[config.mk]
export PLATFORM = asap7
export DESIGN_NAME = mux_rr_arbiter
export DESIGN_NICKNAME = d
export VERILOG_FILES = /design/src/rtl/mux_rr_arbiter.sv
export SDC_FILE = /design/constraint.sdc
export NUM_CORES = 1
export LEC_CHECK = 0
export BUFFER_PORTS_ARGS = -buffer_cell BUFx2_ASAP7_75t_R
export CORE_MARGIN = 0.5
export CORE_UTILIZATION = 49
export CORNER = BC
export DETAILED_ROUTE_END_ITERATION = 6
export HOLD_SLACK_MARGIN = 5.0
export PLACE_DENSITY = 0.76
export SETUP_SLACK_MARGIN = 30.0
export SYNTH_ARGS = -nofsm -noshare
export SYNTH_HDL_FRONTEND = slang
export SYNTH_SLANG_ARGS = --single-unit
[constraint.sdc]
# times in ps, capacitances in fF
create_clock -name clk -period 140 [get_ports clk]
set_input_delay 14 -clock clk [delete_from_list [all_inputs] [get_ports clk]]
set_output_delay 14 -clock clk [all_outputs]
set_load 1 [all_outputs]
[src/rtl/mux_rr_arbiter.sv]
// mux_rr_arbiter: round-robin owner of a shared 4:1 mux. Drives sel/gnt and registers dout for the owner.
// Optional per-owner hold limit is built in when ARB_TIMEOUT_EN is defined.
module mux_rr_arbiter #(
   parameter int TIMEOUT_CYCLES = 16,
   parameter int CNT_W          = $clog2(TIMEOUT_CYCLES + 1)
) (
   input  logic       clk,
   input  logic       rst_n,
   input  logic [3:0] req,
   input  logic [3:0] din,
   output logic [1:0] sel,
   output logic [3:0] gnt,
   output logic       busy,
   output logic       dout,
   output logic       timeout
);

   // state   | meaning
   // IDLE    | no owner, arbitrate on req starting at ptr
   // GRANT   | requester sel owns the mux, dout follows din[sel]
   // RELEASE | one dead turnaround cycle, req ignored
   localparam logic [1:0] ST_IDLE    = 2'd0;
   localparam logic [1:0] ST_GRANT   = 2'd1;
   localparam logic [1:0] ST_RELEASE = 2'd2;

   logic [1:0] state;
   logic [1:0] ptr;
   logic [1:0] win;
   logic [1:0] idx;
   logic       found;
   logic       limit_hit;

   // First requester at or after ptr, wrapping mod 4.
   always_comb begin
      win   = ptr;
      idx   = ptr;
      found = 1'b0;
      for (int k = 0; k < 4; k++) begin
         idx = ptr + 2'(k);
         if (!found && req[idx]) begin
            win   = idx;
            found = 1'b1;
         end
      end
   end

`ifdef ARB_TIMEOUT_EN
   localparam logic [CNT_W-1:0] CNT_LIMIT = CNT_W'(TIMEOUT_CYCLES - 1);

   logic [CNT_W-1:0] cnt;

   // Held at zero outside GRANT so every new owner starts from a clean count.
   always_ff @(posedge clk or negedge rst_n) begin
      if (!rst_n) begin
         cnt <= '0;
      end else if (state == ST_GRANT) begin
         cnt <= cnt + CNT_W'(1);
      end else begin
         cnt <= '0;
      end
   end

   assign limit_hit = (cnt == CNT_LIMIT);
`else
   logic cfg_unused;

   assign cfg_unused = (TIMEOUT_CYCLES >= 2) && (CNT_W > 0);
   assign limit_hit  = 1'b0;
`endif

   always_ff @(posedge clk or negedge rst_n) begin
      if (!rst_n) begin
         state   <= ST_IDLE;
         ptr     <= 2'd0;
         sel     <= 2'd0;
         gnt     <= 4'd0;
         busy    <= 1'b0;
         dout    <= 1'b0;
         timeout <= 1'b0;
      end else begin
         timeout <= 1'b0;
         case (state)
            ST_IDLE: begin
               dout <= 1'b0;
               if (found) begin
                  sel   <= win;
                  gnt   <= 4'b0001 << win;
                  busy  <= 1'b1;
                  state <= ST_GRANT;
               end
            end
            ST_GRANT: begin
               if (!req[sel] || limit_hit) begin
                  gnt     <= 4'd0;
                  busy    <= 1'b0;
                  dout    <= 1'b0;
                  ptr     <= sel + 2'd1;
                  timeout <= req[sel];
                  state   <= ST_RELEASE;
               end else begin
                  dout <= din[sel];
               end
            end
            ST_RELEASE: begin
               state <= ST_IDLE;
            end
            default: begin
               gnt   <= 4'd0;
               busy  <= 1'b0;
               dout  <= 1'b0;
               state <= ST_IDLE;
            end
         endcase
      end
   end

endmodule

* Yosys cells after proc, flatten, opt, wreduce, memory -nomap -nowiden *
Cells that the tools add are included.

cells by class
  add/subtract/negate cells = 4
  multipliers = 0
  divide/modulo/power cells = 0
  magnitude comparators = 5
  equal/unequal tests = 4
  shift-type cells = 1
  multiplexer cells = 30
  bitwise gates (word level) = 2
  reduce and logical (&&, ||, !) cells = 11

operators by type and width
  operator             number
  $lt 2x3->1 const B   5
  $mux 1               13
  $bmux 1 s2           6
  $pmux 4 s3           1
  $mux 2               5
  $mux 4               2
  $reduce_and 2->1     3
  $add 2x1->2 const B  2
  $add 2x2->2 const B  2
  $ne 2x2->1 const B   2
  $pmux 2 s2           1
  $shl 1x2->4 const A  1
  $logic_and 1x1->1    3
  $logic_not 1->1      3
  $pmux 1 s3           1
  $reduce_and 3->1     1
  $eq 2x1->1 const B   1
  $eq 2x2->1 const B   1
  $logic_not 2->1      1
  $not 1->1            2
  $pmux 1 s2           1

storage, ports and cells
  register bits = 12
  latch bits = 0
  memory bits (writable) = 0
  ROM bits = 0
  input bits = 10
  memories kept = 0

* Depth between registers and ports, before layout *
Gate-level depths: netlist of run 1.

  depth in word-level cells = 15
  mapped depth = 5
  depth with buffers taken out = 4

* Worst setup path before layout of run 1 *
Ideal clock, no wire load.

  path kind = reg-to-reg
  from = register sel[1]
  to = register dout
  arrival = 141.2 ps
  required time = 124.7 ps
  slack = -16.6 ps
  cell stages (with the launch flop) = 6
  path buffers = 1
  period minus slack after synthesis = 156.6 ps
  path through = DFFASRHQNx1 -> BUFx6f -> INVx4 -> AOI211x1 -> OR5x1 -> OAI21x1

between the ends
  cells in the longest elaborated chain, start to end = 4
  elaborated cells between the ends (all ways) = 6

ends and longest elaborated chain
  element                               RTL line  text
  start, declared                       11        output logic [1:0] sel,
  start signal, assigned                86        sel <= win;
  $bmux 1 s2, on equally long branches  101, 93
  $mux 1, on equally long branches      101, 93
  $mux 1 *                              93        if (!req[sel] || limit_hit) begin
  $pmux 1 s2 *                          82        case (state)
  end signal, assigned                  101       dout <= din[sel];
  end, declared                         14        output logic dout,

Every way passes the cells marked *; elsewhere a longest branch is shown, timed or not. The select of a mux whose other input is x is not followed.
A chain may end at the register's enable or synchronous reset.

* Final worst setup path of run 1 *
Same ends and word-level chain as after synthesis.

==> results.py, run 1 <==
metrics = {
    "run_status": {
        "run_status": "finished with violations",
        "violations": "setup timing",
    },
    "yosys": {
        "avgSynthCellArea_sq_um": 0.140,
        "synth_top_cell_area_share": 0.358,
        "yosysSeqAreaShare": 0.358,
        "ys_ff_latch": 12,
        "synth-main-ff-cell": "DFFASRHQNx1",
        "yosys.area.top_type": "DFFASRHQNx1",
        "syn-cell-area_sq_um": 12.7,
        "synthArstFlopShare": 1.00,
        "netlist_instances": 91,
        "synth_cell_type_count": 33,
        "ys_warn_count": 1,
        "synth.area.top_cells": "DFFASRHQNx1 (36%), INVx1 (5.2%), AO32x2 (4.1%)",
    },
    "global_route": {
        "grt-ovfl-total": 0,
        "track_usage": 0.0813,
        "grt_pass1_wl_um": 372,
        "grt_max_degree": 13,
        "grt_pass1_vias": 942,
    },
    "drt": {
        "dr.pass1.iters": 2,
        "antenna_left": 0,
        "finalWirelength_um": 222,
        "drc": 0,
        "num_vias": 978,
        "viasPerCell": 5.69,
        "drt_iter0_drc": 7,
        "wl_per_cell_um": 1.29,
    },
    "floorplanning": {
        "core_sq_um": 24.4,
        "start_util": 0.521,
        "die_w_um": 6.09,
        "die_area_sq_um": 37.1,
        "row_count": 18,
        "die_h_um": 6.09,
        "boundaryPins": 19,
    },
    "sta": {
        "fin_crit_sh": 1.13,
        "hold_viol_final": 0,
        "hold-worst-slack_ps": 7.04,
        "max_freq_ghz": 6.32,
        "finalMaxSlewViolations": 0,
        "tightest_slew_ps": 48.2,
        "rsz0062_at_grt": "true",
        "fin_crit_ps": 158,
        "max_slew_margin": 0.849,
        "clock_skew_ps": 1.73,
        "setup_viol": 12,
        "setup_slack_ps": -18.1,
    },
    "setup_path": {
        "max_stage_delay_ps": 43,
        "path_buf_inv": 2,
        "crit_chain": "BUFx6f -> BUFx3 -> NAND2x1 -> OA211x2 -> OR5x1 -> OAI21x1",
        "arrival_ps": 176,
        "worstPathRequired_ps": 158,
        "worstPathMaxFanout": 8,
        "worstSetupStartpointType": "register",
        "crit_slowest_cell": "DFFASRHQNx1",
        "crit_family": "flip-flops",
        "end_kind": "register",
        "crit_type": "reg2reg",
    },
    "cts": {
        "cts_max_level": 1,
        "cts_tree": "done",
        "cts_buffers": 3,
        "cts_buffer_depth": 2,
        "root_buffer": "BUFx2",
        "insertion_delay_ps": 30,
        "cts_sinks": 12,
        "clk_pin_slew_ps": 16,
    },
    "finish": {
        "multi_input_area_sq_um": 6.68,
        "fin_nets": 148,
        "register_area_sq_um": 4.55,
        "final_cells": 172,
        "fillers": 135,
        "insertedDiodeCount": 0,
        "drive_gt1_frac": 0.493,
        "area_growth_pct": 34.1,
    },
    "place": {
        "dpl.hpwl_um": 175,
        "pre_cts_slack_ps": -17.7,
        "place_inst": 163,
        "portBuffers": 17,
        "place_congestion": 0.521,
    },
    "min_path": {
        "hold_path_class": "in2async",
    },
    "power_and_ir_drop": {
        "p_per_area_nw_per_um2": 55700,
        "ir_worst_vdd_v": 0.0167,
        "leakagePower_nw": 8.41,
        "p_total_w": 0.000949,
    },
    "run": {
        "drv_cap": 0,
    },
}
## tightest hold or removal path, cell delays in order
cell,delay [ps]
BUFx2,10
BUFx2,11
BUFx2,25
## path summary, 6_finish.rpt
path / start / end / slack [ps] / cells after the start
setup / recovery: sel[1]$_DFFE_PN0P_ / dout$_DFFE_PN0N_ / -18 / 6
setup reg to reg: sel[1]$_DFFE_PN0P_ / dout$_DFFE_PN0N_ / -18 / 6
min in group clk: req[3] / sel[0]$_DFFE_PN0P_ / 22 / 3
hold / removal: rst_n / busy$_DFFE_PN0P_ / 7 / 3
hold reg to reg: gnt[1]$_DFFE_PN0P_ / gnt[1]$_DFFE_PN0P_ / 48 / 2
max in group asynchronous: rst_n / gnt[0]$_DFFE_PN0P_ / 123 / 3
## sequential cells by signal, indices dropped and copies added (netlist names)
signal,cells
ptr,2
dout,1
busy,1
gnt,4
state,2
sel,2
## metal layers
layer / GRT usage / share of wire / vias up / wire [um]
M2: 0.188 / 0.40 / 514 / 89
M1: - / - / 400 / -
M6: 0 / 0 / 0 / 0
M3: 0.160 / 0.49 / 55 / 109
M4: 0.00948 / 0.068 / 9 / 15
M7: 0 / 0 / - / 0
M5: 0.0427 / 0.036 / 0 / 8
## Yosys cell counts (3+ instances only)
library cell  instances
AOI21x1               4
DFFASRHQNx1          12
INVx1                15
AND2x2                5
OA21x2                3
NAND2x1               6
AO21x1                3
AO32x2                4
OR3x1                 3
OA211x2               3
BUFx6f                3
## timing repair
| action | CTS | global route |
|---|---|---|
| resized for setup | 3 | 5 |
| hold endpoints to repair | 12 | 0 |
| setup buffers | 4 | 0 |
| pin swaps | 8 | 3 |
| setup endpoints to repair | 16 | 19 |
| hold buffers | 2 | 0 |
| cloned | 0 | 0 |
## layout by cell type, fill, tap and decap left out, types with 2 or more instances in the layout
cell type     n
NAND2x1       6
AOI21x1       4
OA31x2        2
AND3x1        2
OAI21x1       2
OA21x2        3
BUFx3        22
AND2x2        4
AO22x1        2
BUFx6f        2
INVx2         3
OA211x2       3
AO32x2        4
AOI211x1      2
AOI22x1       2
BUFx2        15
AO211x2       2
TIEHIx1      12
INVx1        14
DFFASRHQNx1  12
OR3x1         3
AO21x1        3
## metrics by stage
step                      TNS [ps]  utilization  cell area (sq um)
final                         -135        0.698               17.0
after detailed placement      -114        0.660               16.1
after global routing          -173        0.698               17.0
after global placement        -108        0.660               16.1
after CTS                     -126        0.695               17.0
after floorplan              -72.8            -               13.2
## where the power goes
group	internal, W	leakage [nW]	total, W	switching, W
registers	0.000209	1.35	0.000248	0.0000390
clock network	0.0000290	0.130	0.0000718	0.0000427
logic	0.000344	6.92	0.000629	0.000285
total	0.000582	8.41	0.000949	0.000367
## logic make-up after synthesis
logic type	count (synthesis)	synth area share
flops	12	0.358
simple gates	19	0.141
other cells	2	0.00688
xor+xnor	1	0.0126
compound gates	34	0.367
buf+inv	23	0.115
## layout make-up
| class | instances | share of cell area |
|---|---|---|
| multi-input cells | 54 | 0.392 |
| flip-flops and latches | 12 | 0.267 |
| repair buffers | 36 | 0.181 |
| well taps | 36 | 0.0616 |
| inverters | 18 | 0.0522 |
| tie cells | 13 | 0.0334 |
| clock buffers | 3 | 0.0128 |
No activity file was read; power rests on OpenSTA's default activity.
==> inputs of run 2 (changes only) <==
--- a/config.mk
+++ b/config.mk
@@ -5,13 +5,13 @@
 export SDC_FILE = /design/constraint.sdc
 export NUM_CORES = 1
 export LEC_CHECK = 0
+export ABC_AREA = 1
 export BUFFER_PORTS_ARGS = -buffer_cell BUFx2_ASAP7_75t_R
 export CORE_MARGIN = 0.5
-export CORE_UTILIZATION = 49
+export CORE_UTILIZATION = 35
 export CORNER = BC
 export DETAILED_ROUTE_END_ITERATION = 6
 export HOLD_SLACK_MARGIN = 5.0
-export PLACE_DENSITY = 0.76
 export SETUP_SLACK_MARGIN = 30.0
 export SYNTH_ARGS = -nofsm -noshare
 export SYNTH_HDL_FRONTEND = slang
==> run 2 against run 1 <==
  * Clock-buffer cell count stayed put
  * Die area grew 64%
  * Clock skew is 0.18 ps lower
  * Worst setup slack lost 68 ps
  * Final area is 44% higher
  * Non-clock buffer count is 31 higher
  * Highest routed layer unchanged
  * The flow still finishes with violations (setup timing)
  * Wire length is 35% higher
  * Register-to-register slack got worse by 68 ps
  * Fmax is 30% lower
  * Core utilization fell by 16 points
  * Flip-flop and latch count unchanged
  * Worst hold slack gained 1.1 ps
==> results.py, run 2 <==
metrics = {
    "drt": {
        "num_vias": 1259,
        "antenna_left": 0,
        "drc": 0,
        "viasPerCell": 4.82,
        "drt_iter0_drc": 11,
        "finalWirelength_um": 299,
        "dr.pass1.iters": 2,
        "wl_per_cell_um": 1.15,
    },
    "cts": {
        "cts_buffers": 3,
        "cts_sinks": 12,
        "insertion_delay_ps": 30,
        "cts_buffer_depth": 2,
        "cts_max_level": 1,
        "clk_pin_slew_ps": 15,
        "root_buffer": "BUFx2",
        "cts_tree": "done",
    },
    "place": {
        "place_inst": 242,
        "place_congestion": 0.511,
        "portBuffers": 17,
        "dpl.hpwl_um": 258,
    },
    "floorplanning": {
        "die_area_sq_um": 60.8,
        "row_count": 25,
        "start_util": 0.355,
        "die_h_um": 7.80,
        "die_w_um": 7.80,
        "boundaryPins": 19,
        "core_sq_um": 45.6,
    },
    "yosys": {
        "yosysSeqAreaShare": 0.281,
        "ys_ff_latch": 12,
        "synthArstFlopShare": 1.00,
        "avgSynthCellArea_sq_um": 0.120,
        "ys_warn_count": 1,
        "syn-cell-area_sq_um": 16.2,
        "synthTopCellsByCount": "INVx1 (21), NAND2x1 (21), OAI21x1 (18)",
        "synth-main-ff-cell": "DFFASRHQNx1",
        "yosys.area.top_type": "DFFASRHQNx1",
        "synth_top_cell_area_share": 0.281,
        "synth_cell_type_count": 26,
        "synth.area.top_cells": "DFFASRHQNx1 (28%), OAI21x1 (13%), NAND2x1 (11%)",
        "netlist_instances": 135,
    },
    "finish": {
        "multi_input_area_sq_um": 10.6,
        "final_cells": 261,
        "final_common_cell": "BUFx3",
        "drive_gt1_frac": 0.483,
        "fillers": 273,
        "layout_common_cells": "BUFx3 (50), OAI21x1 (18), INVx1 (17), NAND2x1 (17), BUFx2 (14)",
        "register_area_sq_um": 4.55,
        "area_growth_pct": 52.3,
        "regMostFlops": "gnt",
        "insertedDiodeCount": 0,
        "fin_nets": 223,
        "largest_register_ffs": 4,
    },
    "sta": {
        "rsz0062_at_grt": "true",
        "max_freq_ghz": 4.42,
        "hold_viol_final": 0,
        "clock_skew_ps": 1.56,
        "fin_crit_ps": 226,
        "fin_crit_sh": 1.62,
        "tightest_slew_ps": 41.9,
        "setup_slack_ps": -86.1,
        "finalMaxSlewViolations": 0,
        "max_slew_margin": 0.869,
        "setup_viol": 11,
    },
    "run_status": {
        "violations": "setup timing",
        "run_status": "finished with violations",
    },
    "setup_path": {
        "crit_slowest_cell": "DFFASRHQNx1",
        "path_buf_inv": 2,
        "arrival_ps": 242,
        "max_stage_delay_ps": 46,
        "r2r_slack_ps": -86,
        "worstPathRequired_ps": 156,
        "end_kind": "register",
        "worstPathMaxFanout": 7,
        "crit_family": "simple AND/OR/NAND/NOR gates",
        "crit_type": "reg2reg",
        "path_common_cell": "NOR2x2",
        "crit_chain": "BUFx6f -> BUFx6f -> NOR2x2 -> NOR2x2 -> NAND2x2 -> NAND2x2 -> NAND2x1 -> XOR2x2 -> NOR2x2 -> NOR2x1 -> NAND2x1 -> OAI21x1",
        "worstSetupStartpointType": "register",
    },
    "global_route": {
        "grt-ovfl-total": 0,
        "grt_pass1_wl_um": 516,
        "grt_max_degree": 13,
        "track_usage": 0.0684,
        "grt_pass1_vias": 1303,
    },
    "min_path": {
        "hold_path_class": "in2async",
    },
    "run": {
        "drv_cap": 0,
    },
}
-- run 2: cell count changes in the layout (fill, tap and decap cells not counted), sizes merged, moves of 3 or more --
| cell | before | now |
|---|---|---|
| AO21 | 4 | 8 |
| AO32 | 5 | 1 |
| AOI21 | 4 | 7 |
| BUF | 39 | 70 |
| INV | 18 | 24 |
| NAND2 | 6 | 25 |
| NOR2 | 0 | 17 |
| OA211 | 3 | 0 |
| OAI21 | 2 | 18 |
| OR3 | 3 | 0 |
| XOR2 | 0 | 3 |
-- run 2: tightest hold or removal path, stage by stage --
cell	delay, ps
BUFx2	10
BUFx2	11
BUFx2	25
-- run 2: kinds of logic (layout without fill, tap and decap cells) --
group                  Yosys count  after routing  synth area share
AO/OA/AOI/OAI                   36             36             0.246
AND/OR/NAND/NOR                 52             52             0.326
other                            2             13           0.00541
flip-flops                      12             12             0.281
buffers and inverters           29             94             0.101
XOR/XNOR                         4              4            0.0406
-- run 2: per-layer routing --
layer  vias up  routed length (um)  track usage
M7           -                   0            0
M6           0                   0            0
M5           0                  11       0.0186
M4          14                   8       0.0184
M3          25                 174        0.158
M2         665                 103        0.133
M1         555                   -            -
-- run 2: worst paths after layout --
kind	startpoint	endpoint	cells after the start
worst min-delay path	rst_n	gnt[3]$_DFFE_PN0P_	3
worst min register to register	dout$_DFFE_PN0N_	dout$_DFFE_PN0N_	2
min in group clk	din[1]	dout$_DFFE_PN0N_	4
worst max-delay path	ptr[0]$_DFFE_PN0P_	gnt[1]$_DFFE_PN0P_	12
worst max register to register	ptr[0]$_DFFE_PN0P_	gnt[1]$_DFFE_PN0P_	12
max in group asynchronous	rst_n	ptr[0]$_DFFE_PN0P_	3
-- run 2: timing repair --
action / 4_1_cts / 5_1_grt
endpoints found under the setup margin: 20 / 20
resized for setup: 10 / 10
pin swaps: 2 / 6
gates cloned: 0 / 0
setup buffers: 11 / 3
hold buffers: 2 / 0
hold endpoints to repair: 12 / 0
-- run 2: metrics by stage --
step	worst slack (ps)	hold slack [ps]	cell area (sq um)	TNS (ps)	utilization
floorplan	-87.7	-2.90	17.1	-656	-
global placement	-84.3	18.4	22.5	-661	0.493
detailed placement	-85.6	18.5	22.5	-676	0.493
CTS	-86.4	7.83	24.1	-682	0.529
global route	-94.8	8.91	24.6	-753	0.540
finish	-86.1	8.13	24.6	-668	0.540
-- run 2: cell type report --
type,count,area share
tie,13,0.0231
multi-input combinational,92,0.429
clock buffer,3,0.00888
tap,50,0.0592
inverter,24,0.0491
sequential,12,0.185
timing repair buffer,67,0.246
Power of run 2 is not shown: default switching activity piles up to over one toggle a cycle in this logic, so the estimate is an artifact.
